==> src/rtl/mem_arbiter.sv <==
// ---------------------------------------------------------------------------
// mem_arbiter
//   Two-requester arbiter (instruction fetch, load/store) in front of a single
//   downstream memory controller. One transaction is in flight at a time:
//     IDLE -> IF_BUSY / LS_BUSY -> COOL -> IDLE
//   Load/store wins a same-cycle tie. A flushed fetch still completes
//   downstream, but its if_done pulse is swallowed.
//
//   Optional build macro: MEM_ARB_STARVE_GUARD_EN
//     When defined, a counter of load/store grants made while a fetch waits
//     forces a fetch grant once it reaches STARVE_LIMIT.
//
// Ports
//   clk, rst                 clock, asynchronous active-low reset
//   if_req/if_addr/flush     fetch request side (flush kills the fetch result)
//   if_done/if_inst/if_done_addr   fetch completion (one-cycle pulse)
//   ls_req/ls_we/ls_addr/ls_wdata/ls_len/ls_signed   load/store request side
//   ls_done/ls_rdata         load/store completion (one-cycle pulse)
//   ctrl_if_req/ctrl_load/ctrl_save   downstream command levels
//   ctrl_addr/ctrl_wdata/ctrl_len/ctrl_signed   downstream operands
//   ctrl_inst_flag/ctrl_inst/ctrl_done/ctrl_data   downstream completions
//   dbg_state                current FSM state (IDLE=0 IF_BUSY=1 LS_BUSY=2 COOL=3)
//
// Handshake: a requester raises *_req and holds it until its *_done pulse.
// A command level stays high from grant until the cycle the downstream
// completion is sampled; operands are frozen for that whole window.
// ---------------------------------------------------------------------------
module mem_arbiter #(
   parameter int STARVE_LIMIT = 4,
   parameter int ADDR_W       = 32
) (
   input  logic              clk,
   input  logic              rst,
   input  logic              if_req,
   input  logic [ADDR_W-1:0] if_addr,
   input  logic              flush,
   output logic              if_done,
   output logic [31:0]       if_inst,
   output logic [ADDR_W-1:0] if_done_addr,
   input  logic              ls_req,
   input  logic              ls_we,
   input  logic [ADDR_W-1:0] ls_addr,
   input  logic [31:0]       ls_wdata,
   input  logic [2:0]        ls_len,
   input  logic              ls_signed,
   output logic              ls_done,
   output logic [31:0]       ls_rdata,
   output logic              ctrl_if_req,
   output logic              ctrl_load,
   output logic              ctrl_save,
   output logic [ADDR_W-1:0] ctrl_addr,
   output logic [31:0]       ctrl_wdata,
   output logic [2:0]        ctrl_len,
   output logic              ctrl_signed,
   input  logic              ctrl_inst_flag,
   input  logic              ctrl_done,
   input  logic [31:0]       ctrl_inst,
   input  logic [31:0]       ctrl_data,
   output logic [1:0]        dbg_state
);

   localparam logic [1:0] IDLE    = 2'd0;
   localparam logic [1:0] IF_BUSY = 2'd1;
   localparam logic [1:0] LS_BUSY = 2'd2;
   localparam logic [1:0] COOL    = 2'd3;

   logic [1:0]        r_state;
   logic              r_kill;
   logic              r_if_done;
   logic [31:0]       r_if_inst;
   logic [ADDR_W-1:0] r_if_done_addr;
   logic              r_ls_done;
   logic [31:0]       r_ls_rdata;
   logic              r_ctrl_if_req;
   logic              r_ctrl_load;
   logic              r_ctrl_save;
   logic [ADDR_W-1:0] r_ctrl_addr;
   logic [31:0]       r_ctrl_wdata;
   logic [2:0]        r_ctrl_len;
   logic              r_ctrl_signed;

   logic              w_grant_if;
   logic              w_grant_ls;
   logic [2:0]        w_len_fix;

   // Only 1, 2 and 4 byte accesses exist downstream; anything else is a word.
   assign w_len_fix = (ls_len == 3'd1 || ls_len == 3'd2 || ls_len == 3'd4) ? ls_len : 3'd4;

`ifdef MEM_ARB_STARVE_GUARD_EN
   localparam int              CNT_W   = $clog2(STARVE_LIMIT + 2);
   localparam logic [CNT_W-1:0] LIMIT_C = CNT_W'(STARVE_LIMIT);

   logic [CNT_W-1:0] r_starve_cnt;
   logic             w_starved;

   assign w_starved  = (r_starve_cnt == LIMIT_C);
   assign w_grant_if = if_req && (!ls_req || w_starved);

   // Counts load/store grants that overtook a waiting fetch. It cannot pass
   // the limit: at the limit a waiting fetch is always the winner.
   always_ff @(posedge clk or negedge rst) begin
      if (!rst) begin
         r_starve_cnt <= '0;
      end else if (r_state == IDLE) begin
         if (w_grant_if)
            r_starve_cnt <= '0;
         else if (w_grant_ls && if_req)
            r_starve_cnt <= r_starve_cnt + CNT_W'(1);
      end
   end
`else
   assign w_grant_if = if_req && !ls_req;
`endif

   assign w_grant_ls = ls_req && !w_grant_if;

   always_ff @(posedge clk or negedge rst) begin
      if (!rst) begin
         r_state        <= IDLE;
         r_kill         <= 1'b0;
         r_if_done      <= 1'b0;
         r_if_inst      <= '0;
         r_if_done_addr <= '0;
         r_ls_done      <= 1'b0;
         r_ls_rdata     <= '0;
         r_ctrl_if_req  <= 1'b0;
         r_ctrl_load    <= 1'b0;
         r_ctrl_save    <= 1'b0;
         r_ctrl_addr    <= '0;
         r_ctrl_wdata   <= '0;
         r_ctrl_len     <= '0;
         r_ctrl_signed  <= 1'b0;
      end else begin
         r_if_done <= 1'b0;
         r_ls_done <= 1'b0;
         case (r_state)
            IDLE: begin
               if (w_grant_ls) begin
                  r_state       <= LS_BUSY;
                  r_ctrl_load   <= !ls_we;
                  r_ctrl_save   <= ls_we;
                  r_ctrl_addr   <= ls_addr;
                  r_ctrl_wdata  <= ls_wdata;
                  r_ctrl_len    <= w_len_fix;
                  r_ctrl_signed <= ls_signed;
               end else if (w_grant_if) begin
                  r_state       <= IF_BUSY;
                  r_ctrl_if_req <= 1'b1;
                  r_ctrl_addr   <= if_addr;
                  r_ctrl_wdata  <= '0;
                  r_ctrl_len    <= 3'd4;
                  r_ctrl_signed <= 1'b0;
                  // A redirect in the grant cycle already makes this fetch stale.
                  r_kill        <= flush;
               end
            end
            IF_BUSY: begin
               if (ctrl_inst_flag) begin
                  r_state       <= COOL;
                  r_ctrl_if_req <= 1'b0;
                  r_kill        <= 1'b0;
                  // Flush arriving together with the completion also kills it.
                  if (!(r_kill || flush)) begin
                     r_if_done      <= 1'b1;
                     r_if_inst      <= ctrl_inst;
                     r_if_done_addr <= r_ctrl_addr;
                  end
               end else if (flush) begin
                  r_kill <= 1'b1;
               end
            end
            LS_BUSY: begin
               if (ctrl_done) begin
                  r_state     <= COOL;
                  r_ctrl_load <= 1'b0;
                  r_ctrl_save <= 1'b0;
                  r_ls_done   <= 1'b1;
                  r_ls_rdata  <= ctrl_data;
               end
            end
            // One quiet cycle so a fresh command never overlaps a lingering
            // downstream done.
            COOL:    r_state <= IDLE;
            default: r_state <= IDLE;
         endcase
      end
   end

   assign if_done      = r_if_done;
   assign if_inst      = r_if_inst;
   assign if_done_addr = r_if_done_addr;
   assign ls_done      = r_ls_done;
   assign ls_rdata     = r_ls_rdata;
   assign ctrl_if_req  = r_ctrl_if_req;
   assign ctrl_load    = r_ctrl_load;
   assign ctrl_save    = r_ctrl_save;
   assign ctrl_addr    = r_ctrl_addr;
   assign ctrl_wdata   = r_ctrl_wdata;
   assign ctrl_len     = r_ctrl_len;
   assign ctrl_signed  = r_ctrl_signed;
   assign dbg_state    = r_state;

endmodule
==> config.mk <==
export PLATFORM = ihp-sg13g2
export DESIGN_NAME = mem_arbiter
export DESIGN_NICKNAME = d
export VERILOG_FILES = /design/src/rtl/mem_arbiter.sv
export SDC_FILE = /design/constraint.sdc
export NUM_CORES = 1
export LEC_CHECK = 0
export BUFFER_PORTS_ARGS = -buffer_cell sg13g2_buf_2
export CAP_MARGIN = 10
export CORE_MARGIN = 24
export CORE_UTILIZATION = 38
export CTS_CLUSTER_DIAMETER = 120
export DETAILED_ROUTE_END_ITERATION = 8
export PLACE_DENSITY = 0.71
export RECOVER_POWER = 50
export SYNTH_ARGS = -nofsm -noshare
export SYNTH_HDL_FRONTEND = slang
export SYNTH_SLANG_ARGS = --single-unit
==> constraint.sdc <==
create_clock -name clk -period 1.72 [get_ports clk]
set_clock_uncertainty 0.1 [all_clocks]
set_input_delay 0.516 -clock clk [delete_from_list [all_inputs] [get_ports clk]]
set_output_delay 0.516 -clock clk [all_outputs]
set_load 0.05 [all_outputs]
======== Word level (Yosys, flattened, before mapping) ========
Cells that the tools add are included.
word-level totals
  register bits ........................... 172
  bits of input ports ..................... 172
  output and inout bits ................... 171
  logic and storage cells ................. 80
operators by class
  eq/ne operators ......................... 13
  muxes and demuxes ....................... 33
  bitwise logic cells ..................... 1
  reduce and logical (&&, ||, !) cells .... 19
operators by type and width
  operator                                        number
  two-way mux 32 bit                              4
  two-way mux 1 bit                               17
  != test 2 bit (second input constant)           5
  two-way mux 3 bit                               3
  AND reduction 3 bit                             3
  two-way mux 2 bit                               4
  case mux 1 bit (2 select lines)                 4
  case mux 2 bit (4 select lines)                 1
  AND reduction 4 bit                             2
  != test 3 bit (second input constant)           2
  nonzero test 2 bit                              3
  == test 2 bit (second input constant)           2
  AND reduction 2 bit                             2
  == test 3 x 1 -> 1 bit (second input constant)  1
  == test 3 x 2 -> 1 bit (second input constant)  1
  == test 3 bit (second input constant)           1
  zero test 1 bit                                 3
  logical OR 1 bit                                3
  == test 2 x 1 -> 1 bit (second input constant)  1
  logical AND 1 bit                               2
  zero test 2 bit                                 1
  inverter 1 bit                                  1

======== Logic depth before layout (Yosys ltp) ========
Gate-level depths: netlist of the first run.
  word-level depth ........................ 6
  gate-level depth with buffers ........... 7

======== Least setup slack after synthesis of the first run ========
No wires, ideal clock.
  path kind ............................... input port to flip-flop
  from .................................... in ls_req
  to ...................................... reg r_ctrl_addr[10], in the netlist ctrl_addr[10]
  setup time .............................. 124 ps
  arrival ................................. 1,131 ps
  data required time ...................... 1,496 ps
  slack ................................... 365 ps
  cell stages on the path ................. 4
  buffers on the path ..................... 2
  path through ............................ buf_2 buf_1 mux2_1 mux2_1
between the ends
  word-level cells in the longest chain between the ends .. 6
  elaborated cells on any way between the ends .. 7
  those cells by class .................... mux: 1; reduce/logical: 6
ends and longest elaborated chain
  element                        line  RTL
  start, declared                40    input logic ls_req,
  zero test 1 bit                112   assign w_grant_if = if_req && !ls_req;
  logical AND 1 bit              112
  zero test 1 bit                115   assign w_grant_ls = ls_req && !w_grant_if;
  logical AND 1 bit              115
  nonzero test 2 bit (no line)   n/a
  AND reduction 2 bit (no line)  n/a
  end signal, assigned           142   r_ctrl_addr <= ls_addr;
  end signal, assigned           149   r_ctrl_addr <= if_addr;
  end, declared                  77    logic [ADDR_W-1:0] r_ctrl_addr;
Several ways; a longest one is shown, not always the timed one.
A chain may end at the register's enable or synchronous reset.

======== Final worst setup path of the first run ========
  from .................................... reg r_state[1], in the netlist dbg_state[1]
  to ...................................... reg r_if_done_addr[26], in the netlist if_done_addr[26]
between the ends
  word-level cells in the longest chain between the ends .. 2
ends and longest elaborated chain
  element                        line  RTL
  start, declared                67    logic [1:0] r_state;
  start signal, assigned         119   r_state <= IDLE;
  start signal, assigned         139   r_state <= LS_BUSY;
  start signal, assigned         147   r_state <= IF_BUSY;
  == test 2 x 1 -> 1 bit         136   case (r_state)
  AND reduction 3 bit (no line)  n/a
  end signal, assigned           166   r_if_done_addr <= r_ctrl_addr;
  end, declared                  71    logic [ADDR_W-1:0] r_if_done_addr;
No other way between the ends.

==> flow_summary.yaml, run 1 <==
outcome:
  run_status: "finished with violations"
  failing_checks: "max-fanout violations"
worst_setup_path:
  crit_type: "reg -> reg"
  critPathArrivalTime_ps: 1670
  critPathLaunch: "dbg_state[1]$_DFFE_PN0P_"
  crit_required_ps: 1870
  end_kind: "register"
  start_kind: "register"
  crit-reg2reg-launch: "dbg_state[1]$_DFFE_PN0P_"
  path_max_fanout: 8
synth:
  post_synth_instance_area_sq_mm: 0.01294
  synth_area_per_cell_sq_um: 25.58
  synthesis.instances: 506
  sequential_element_share_of_the_synthesized_area_pct: 65.10
  post_synth_num_cell_types: 22
  syn-num-nets: 678
  synth_simple_gate_area_share_pct: 3.953
  synth_mux_area_share_pct: 22.85
  synth_comb_area_leader: "multiplexers"
  synth-compound-area-share_pct: 2.999
  post_synth_xor_area_fraction_pct: 0.1121
  ys_warn_count: 1
  ys_seq_elements: 172
global_route:
  antenna_found_initial: 0
  first_pass_grt_wire_length_microns: 48360
  maximum_number_of_pins_on_one_net_before_global_route_repair: 17
  track_usage_pct: 8.132
  grt_pass1_vias: 5891
  globalRouteOverflowTotal: 0
power:
  total_leakage_power_nw: 1123
  max-vdd-ir-drop_uv: 8399
  net-switching-power_mw: 6.544
  combPwrFrac_pct: 34.8
  powerDensity_mw_per_mm2: 1101
  clockPowerShare_pct: 20.8
  cell_internal_pwr_mw: 13.10
  fin_total_pwr_mw: 19.64
  power.share.sequential_pct: 44.4
  switching_share_pct: 33.32
placed_design:
  place_congestion: 0.5890
  place_area_sq_mm: 0.01639
  buffer_ports.inserted: 342
  dpl_worst_slack_ps: 83.66
  hpwl_microns: 27920
  placed_cells_incl_taps: 899
timing:
  final.period_utilization_pct: 88.86
  finalMaxSlewViolations: 0
  rsz0062_at_grt: "no"
  clock.fmax_ghz: 0.6543
  tightest_slew_ps: 322.3
  timing.setup.tns_ps: 0
  finalCriticalPeriod_ps: 1528
  relSlewSlack_pct: 87.15
  fanout_violations: 1
  setup_ws_ps: 191.7
  hold_viol_final: 0
  hold_slack_ps: 195.4
  setup_viol: 0
clock_tree:
  numClockSinks: 172
  cts_tree: "built"
  post-cts-setup-buffers: 0
  cts_hold_buffers: 0
  cts.repair.resized: 0
  clkLatencyLatePin_ps: 370
  clkTransAtPathRegs_ps: 30
  clk_root_buffer_cell: "buf_8"
  inserted_clock_buffers: 49
  clock_tree.htree_level_count: 5
  ctsLongestPathBuffers: 3
floorplanning:
  core.rowCount: 48
  die-area_sq_mm: 0.05408
  die_w_microns: 232.6
  boundaryPins: 343
  initial_utilization_pct: 38.70
  tap-cell-count: 0
  die_h_microns: 232.6
  core_area_sq_mm: 0.03344
drt:
  detail_route.first_pass.iterations: 4
  dr_total_vias: 5273
  drt-wirelength-per-cell_microns: 35.22
  drc: 0
  drt_iter0_drc: 294
  vias_per_cell: 5.493
  finalWirelength_microns: 33810
  detail-route-antenna-nets: 0
worst_hold_path:
  hp_class: "reg -> reg"
  min_from: "ctrl_wdata[24]$_DFFE_PN0P_"
finish:
  diodes: 0
  finish.instance_area_sq_mm: 0.01784
  fin_cells: 960
  postLayoutCoreUtil_pct: 53.35
  fill_cells: 1777
  finalNetCount: 1122
  layout-drive-gt1-share_pct: 41.15
  area_delta_synth_final_pct: 37.85
flow_run:
  max_cap_violations: 0
Yosys cell counts (all sizes together):
library cell / number / area, sq um
a21o: 1 / 12.70
a21oi: 3 / 27.22
a22oi: 2 / 21.70
and2: 2 / 18.14
buf: 33 / 428.2
dfrbpq: 172 / 8426
inv: 40 / 217.7
mux2: 163 / 2957
nand2: 3 / 21.77
nand2b: 3 / 32.66
nand3: 34 / 308.4
nand3b: 2 / 25.40
nor2: 4 / 29.03
nor2b: 3 / 27.22
nor3: 3 / 27.22
nor4: 1 / 21.77
o21ai: 36 / 326.6
xor2: 1 / 14.52
state kept, by name (all words and copies together) (netlist names), 2 cells and up:
| register | count |
|---|---|
| dbg_state | 2 |
| ctrl_len | 3 |
| if_done_addr | 32 |
| ls_rdata | 32 |
| if_inst | 32 |
| ctrl_wdata | 32 |
| ctrl_addr | 32 |
worst max-delay path, stage by stage (launching register included):
cell and delay (ps):
dfrbpq_1 240, nand2b_1 160, nor4_1 280, buf_8 180
buf_1 220, mux2_1 220
worst paths after layout:
| kind | end | slack [ps] | cells past startpoint |
|---|---|---|---|
| worst min-delay path | ctrl_wdata[24]$_DFFE_PN0P_ | 200 | 2 |
| worst min register to register | ctrl_wdata[24]$_DFFE_PN0P_ | 200 | 2 |
| min in group asynchronous | ctrl_addr[31]$_DFFE_PN0P_ | 510 | 2 |
| worst max-delay path | if_done_addr[26]$_DFFE_PN0P_ | 190 | 5 |
| worst max register to register | if_done_addr[26]$_DFFE_PN0P_ | 190 | 5 |
| max in group asynchronous | ls_rdata[24]$_DFFE_PN0P_ | 360 | 4 |
cell type report:
class	instances	area, sq um	area share (%)
Sequential cell	172	8426	47.22
Inverter	40	217.7	1.220
Clock inverter	12	65.32	0.3661
Clock buffer	49	1504	8.430
Timing Repair Buffer	426	3774	21.15
Multi-Input combinational cell	261	3856	21.61
per-layer routing:
metal,up-vias,routed length [microns],track usage (%)
Metal2,2444,18280,19.94
Metal1,2793,-,-
Metal5,-,0,0
Metal3,36,15270,13.27
Metal4,0,251,0
cell families after synthesis:
kind of cell | Yosys count
DFF | 172
buffers and inverters | 73
AOI/OAI and AO/OA | 42
xor gates and xnor gates | 1
muxes | 163
and+or+nand+nor | 55
power groups by stage:
stage	clock network, mW	logic (mW)	registers [mW]
after floorplan	0	1.73	11.6
after global placement	0	6.89	8.74
after detailed placement	0	6.93	8.78
after CTS	4.13	6.95	8.75
after global routing	4.31	7.17	8.90
final	4.09	6.83	8.73
layout by cell type, fill, tap and decap left out, drive strengths merged:
master	instances
a21o	1
a21oi	3
a22oi	2
and2	2
buf	475
dfrbpq	172
inv	52
mux2	163
nand2	3
nand2b	3
nand3	34
nand3b	2
nor2	4
nor2b	3
nor3	3
nor4	1
o21ai	36
xor2	1
No activity file was read; power rests on OpenSTA's default activity.
==> inputs of run 2 (changes only) <==
--- a/config.mk
+++ b/config.mk
@@ -5,13 +5,14 @@
 export SDC_FILE = /design/constraint.sdc
 export NUM_CORES = 1
 export LEC_CHECK = 0
+export ABC_AREA = 1
 export BUFFER_PORTS_ARGS = -buffer_cell sg13g2_buf_2
 export CAP_MARGIN = 10
 export CORE_MARGIN = 24
-export CORE_UTILIZATION = 38
+export CORE_UTILIZATION = 30
 export CTS_CLUSTER_DIAMETER = 120
 export DETAILED_ROUTE_END_ITERATION = 8
-export PLACE_DENSITY = 0.71
+export PLACE_DENSITY_LB_ADDON = 0.12
 export RECOVER_POWER = 50
 export SYNTH_ARGS = -nofsm -noshare
 export SYNTH_HDL_FRONTEND = slang
==> flow_summary.yaml, run 2 <==
placed_design:
  hpwl_microns: 31030
  place_congestion: 0.6121
  place_area_sq_mm: 0.01687
  dpl_worst_slack_ps: 173.5
  buffer_ports.inserted: 342
timing:
  setup_ws_ps: 278.6
  relSlewSlack_pct: 89.92
  timing.setup.tns_ps: 0
  rsz0062_at_grt: "no"
  finalCriticalPeriod_ps: 1441
  hold_viol_final: 0
  clock.fmax_ghz: 0.6938
  hold_slack_ps: 184.8
  tightest_slew_ps: 252.7
  setup_viol: 0
  finalMaxSlewViolations: 0
  fanout_violations: 1
  final.period_utilization_pct: 83.80
synth:
  post_synth_instance_area_sq_mm: 0.01345
  synth_top_flop_cell: "dfrbpq_1"
  ys_seq_elements: 172
  synthesis.instances: 757
  synth_area_per_cell_sq_um: 17.77
  post_synth_num_cell_types: 17
  synthTopCellsByArea: "dfrbpq_1, o21ai_1, nand2_1"
  synth.cells.most_frequent: "nand2_1, dfrbpq_1, o21ai_1"
  ys_warn_count: 1
  synth_top_area_share_pct: 62.65
  syn-num-nets: 929
  most_used_standard_cell_by_instance_count_after_synthesis: "nand2_1"
  synth_area_leader: "dfrbpq_1"
  sequential_element_share_of_the_synthesized_area_pct: 62.65
clock_tree:
  cts_hold_buffers: 0
  cts.repair.resized: 0
  post-cts-setup-buffers: 0
  clkTransAtPathRegs_ps: 30
  cts_tree: "built"
  numClockSinks: 172
  ctsLongestPathBuffers: 3
  clk_root_buffer_cell: "buf_8"
  clkLatencyLatePin_ps: 360
  clock_tree.htree_level_count: 5
  inserted_clock_buffers: 49
worst_hold_path:
  min_from: "r_kill$_DFFE_PN0P_"
  hp_class: "reg -> reg"
  worst_hold_path.endpoint: "r_kill$_DFFE_PN0P_"
  hold_path_depth: 2
drt:
  drt_iter0_drc: 186
  route.layer.metal2.wl_microns: 16570
  drc: 0
  finalWirelength_microns: 36810
  wl_metal3_microns: 20130
  detail_route.first_pass.iterations: 4
  top_signal_layer_used: "Metal4"
  dr_total_vias: 6281
  detail-route-antenna-nets: 0
  vias_per_cell: 5.127
  metal4_wirelength_microns: 116
  drt-wirelength-per-cell_microns: 30.05
global_route:
  grt_pass1_vias: 6972
  first_pass_grt_wire_length_microns: 53110
  maximum_number_of_pins_on_one_net_before_global_route_repair: 17
  antenna_found_initial: 0
  globalRouteOverflowTotal: 0
  track_usage_pct: 7.087
power:
  max-vdd-ir-drop_uv: 10330
  powerDensity_mw_per_mm2: 1056
  total_leakage_power_nw: 1708
worst_setup_path:
  end_kind: "register"
  crit_required_ps: 1870
  start_kind: "register"
  critPathArrivalTime_ps: 1590
  crit_type: "reg -> reg"
  worstRegToRegCells: 7
  reg2reg_slack_ps: 280
  path_max_fanout: 8
  crit-reg2reg-launch: "dbg_state[0]$_DFFE_PN0P_"
  regToRegEndpoint: "ctrl_wdata[13]$_DFFE_PN0P_"
finish:
  layout-drive-gt1-share_pct: 32.33
  area_delta_synth_final_pct: 35.96
  commonest_non_fill_non_tap_cell_in_the_layout: "buf_2"
  finalNetCount: 1387
  diodes: 0
  finish.instance_area_sq_mm: 0.01829
  layout.cells.most_common_list: "buf_2, nand2_1, dfrbpq_1"
floorplanning:
  die-area_sq_mm: 0.06746
  core_area_sq_mm: 0.04401
  die_h_microns: 259.7
  core.rowCount: 55
  initial_utilization_pct: 30.56
  tap-cell-count: 0
  boundaryPins: 343
  die_w_microns: 259.7
outcome:
  run_status: "finished with violations"
  failing_checks: "max-fanout violations"
flow_run:
  max_cap_violations: 0
## run 2: changes by cell type in the layout (fill, tap and decap cells not counted), sizes merged, moves of 3 or more
cell	change
buf	+22
inv	+101
mux2	-131
nand2	+179
nand2b	-3
nand3	-29
nor2	+9
o21ai	+128
## run 2: logic make-up after synthesis
family / count (synthesis) / share of synthesized area, %
DFF: 172 / 62.65
muxes: 32 / 4.317
buffers and inverters: 182 / 10.56
and+or+nand+nor: 203 / 11.14
AOI/OAI and AO/OA: 168 / 11.33
## run 2: layout make-up
cell class                 count  area [sq um]
multi-input combinational    403          3596
timing repair buffer         448          3926
inverter                     141         769.3
clock inverter                12         65.32
clock buffer                  49          1504
sequential                   172          8426
fill                        2830         25720
## run 2: worst max-delay path by stage
stage	startpoint	to	slack, ps	depth (start not counted)
6_report	dbg_state[0]$_DFFE_PN0P_	ctrl_wdata[13]$_DFFE_PN0P_	280	7
2_1_floorplan	ls_req	ctrl_addr[10]$_DFFE_PN0P_	460	6
3_3_place_gp	ctrl_done	ls_rdata[0]$_DFFE_PN0P_	230	5
5_1_grt	dbg_state[0]$_DFFE_PN0P_	ctrl_addr[20]$_DFFE_PN0P_	150	7
3_5_place_dp	ctrl_inst_flag	if_inst[1]$_DFFE_PN0P_	170	8
4_1_cts	dbg_state[0]$_DFFE_PN0P_	dbg_state[0]	240	1
## run 2: critical path: stages (launching register included)
cell and delay [ps]:
dfrbpq_1 230, nor2_1 190, inv_1 110, nor2_2 180
buf_8 140, buf_1 150, buf_1 150, o21ai_1 60
## run 2: through the flow
stage | utilization (%) | total power, mW | cells
final | 41.55 | 19.32 | 1225
after floorplan | - | 13.08 | 757
after global placement | 38.32 | 15.47 | 1163
after detailed placement | 38.33 | 15.46 | 1164
after CTS | 41.90 | 19.62 | 1225
after global routing | 41.55 | 20.22 | 1225
## run 2: per-layer routing
layer,global-route usage (%),vias up
Metal1,-,3429
Metal2,14.32,2830
Metal3,13.96,22
Metal4,0,0
Metal5,0,-
## run 2: power breakdown
group          switching [mW]  total [mW]  internal (mW)
Combinational            4.74        6.65           1.92
Sequential              0.602        8.58           7.98
Clock                    1.31        4.08           2.78
Total                    6.64        19.3           12.7
==> inputs of run 3 (changes only) <==
==> constraint.sdc (replaced) <==
create_clock -name clk -period 1.3 [get_ports clk]
set_clock_uncertainty 0.1 [all_clocks]
set_input_delay 0.39 -clock clk [delete_from_list [all_inputs] [get_ports clk]]
set_output_delay 0.39 -clock clk [all_outputs]
set_load 0.05 [all_outputs]
==> flow_summary.yaml, run 3 (synthesis gave the netlist of run 2 again) <==
outcome:
  run_status: "finished with violations"
  failing_checks: "max-fanout violations"
finish:
  finish.instance_area_sq_mm: 0.01869
  layout-drive-gt1-share_pct: 34.36
  area_delta_synth_final_pct: 38.97
  commonest_non_fill_non_tap_cell_in_the_layout: "buf_2"
  regArea_sq_mm: 0.008432
  multi_input_area_sq_mm: 0.003600
  fin_cells: 1231
  fill_cells: 2763
  diodes: 0
  finalNetCount: 1393
  layout.cells.most_common_list: "buf_2, nand2_1, dfrbpq_1"
worst_setup_path:
  path_max_fanout: 2
  worstRegToRegCells: 8
  cp-endpoint: "ctrl_addr[16]"
  crit_type: "reg -> out"
  start_kind: "register"
  critPathLaunch: "ctrl_addr[16]$_DFFE_PN0P_"
  crit-reg2reg-launch: "dbg_state[1]$_DFFE_PN0P_"
  timing.critical_path.slowest_cell_delay_ps: 220
  critPathArrivalTime_ps: 760
  timing.critical_path.cells: "buf_2"
  crit_required_ps: 810
  reg2reg_slack_ps: 110
  worst_path_depth: 1
  critical_path.n_buffers_inverters: 1
  critical_path.slowest_cell: "dfrbpq_1"
  end_kind: "primary output"
  regToRegEndpoint: "ctrl_addr[6]$_DFFE_PN0P_"
  cp_top_family: "flip-flops"
drt:
  wl_metal3_microns: 19970
  dr_total_vias: 6266
  finalWirelength_microns: 37150
  drt_iter0_drc: 209
  detail-route-antenna-nets: 0
  detail_route.first_pass.iterations: 4
  drc: 0
  vias_per_cell: 5.090
  route.layer.metal2.wl_microns: 16950
  drt-wirelength-per-cell_microns: 30.17
  metal4_wirelength_microns: 229
timing:
  setup_viol: 0
  fanout_violations: 1
  relSlewSlack_pct: 89.73
  hold_viol_final: 0
  setup_ws_ps: 49.03
  hold_slack_ps: 85.69
  tightest_slew_ps: 257.6
  rsz0062_at_grt: "no"
  clock.fmax_ghz: 0.7994
  finalMaxSlewViolations: 0
  finalCriticalPeriod_ps: 1251
  final.period_utilization_pct: 96.23
global_route:
  track_usage_pct: 7.150
  first_pass_grt_wire_length_microns: 53580
  grt_pass1_vias: 6946
  maximum_number_of_pins_on_one_net_before_global_route_repair: 17
  globalRouteOverflowTotal: 0
  antenna_found_initial: 0
flow_run:
  max_cap_violations: 0
power:
  max-vdd-ir-drop_uv: 18230
  powerDensity_mw_per_mm2: 1389
  clockPowerShare_pct: 20.9
  total_leakage_power_nw: 1703
  combPwrFrac_pct: 35.1
  switching_share_pct: 34.22
  net-switching-power_mw: 8.884
  power.share.sequential_pct: 44.0
  cell_internal_pwr_mw: 17.08
worst_hold_path:
  hp_class: "in -> reg"
  hold_path_depth: 3
clock_tree:
  clkTransAtPathRegs_ps: 30
  clk_root_buffer_cell: "buf_8"
  clock_tree.htree_level_count: 5
  clkLatencyLatePin_ps: 360
  post-cts-setup-buffers: 0
  numClockSinks: 172
  cts_tree: "built"
  ctsLongestPathBuffers: 3
  inserted_clock_buffers: 49
floorplanning:
  initial_utilization_pct: 30.56
  die_h_microns: 259.7
  die-area_sq_mm: 0.06746
  die_w_microns: 259.7
  tap-cell-count: 0
  core_area_sq_mm: 0.04401
  core.rowCount: 55
  boundaryPins: 343
placed_design:
  place_area_sq_mm: 0.01716
  hpwl_microns: 31330
  placed_cells_incl_taps: 1171
  dpl_worst_slack_ps: 2.199
  place_congestion: 0.6101
  buffer_ports.inserted: 342
run 3: worst min-delay path by stage:
stage                                    to                          from
2_1_floorplan            r_kill$_DFFE_PN0P_            r_kill$_DFFE_PN0P_
3_3_place_gp         if_inst[0]$_DFFE_PN0P_        if_inst[0]$_DFFE_PN0P_
3_5_place_dp   if_done_addr[25]$_DFFE_PN0P_  if_done_addr[25]$_DFFE_PN0P_
4_1_cts          ctrl_wdata[24]$_DFFE_PN0P_                  ls_wdata[24]
5_1_grt              if_inst[0]$_DFFE_PN0P_                  ctrl_inst[0]
6_report         ctrl_wdata[24]$_DFFE_PN0P_                  ls_wdata[24]
run 3: what timing repair did:
item / in CTS / in global routing
cloned: 0 / 0
resized for setup: 4 / 22
hold buffers: 0 / 0
hold endpoints to repair: 0 / 0
endpoints found under the setup margin: 2 / 17
run 3: cell type report:
type	count	share of cell area (%)
Inverter	141	4.116
Multi-Input combinational cell	403	19.26
Clock inverter	12	0.3494
Timing Repair Buffer	454	23.12
Sequential cell	172	45.11
Clock buffer	49	8.047
run 3: per-stage QoR:
stage	utilization (%)	total power, mW	TNS, ps
finish	42.47	25.96	0
global route	42.47	27.13	0
CTS	42.60	26.12	0
detailed placement	38.99	20.59	0
global placement	38.99	20.60	-88.17
floorplan	-	17.31	0
run 3: metal layers:
layer   vias to the layer above  share of wire (%)  track usage (%)
Metal4                        0               0.62                0
Metal1                     3428                  -                -
Metal2                     2814                 46            14.72
Metal3                       24                 54            13.87
Metal5                        -                  0                0
run 3: worst reg2reg max path, stage by stage, from the launching register on:
cell      delay, ps
dfrbpq_2        220
nor2_2          110
inv_1            80
nor2_2          100
buf_8           110
buf_2           140
buf_8           110
nand2_1          60
o21ai_1          40
run 3: power by group through the flow:
stage / registers, mW / logic, mW / clock network (mW)
3_3_place_gp: 11.4 / 9.16 / 0
5_1_grt: 11.6 / 9.72 / 5.78
2_1_floorplan: 15.2 / 2.13 / 0
6_report: 11.4 / 9.11 / 5.44
4_1_cts: 11.4 / 9.18 / 5.52
3_5_place_dp: 11.4 / 9.16 / 0
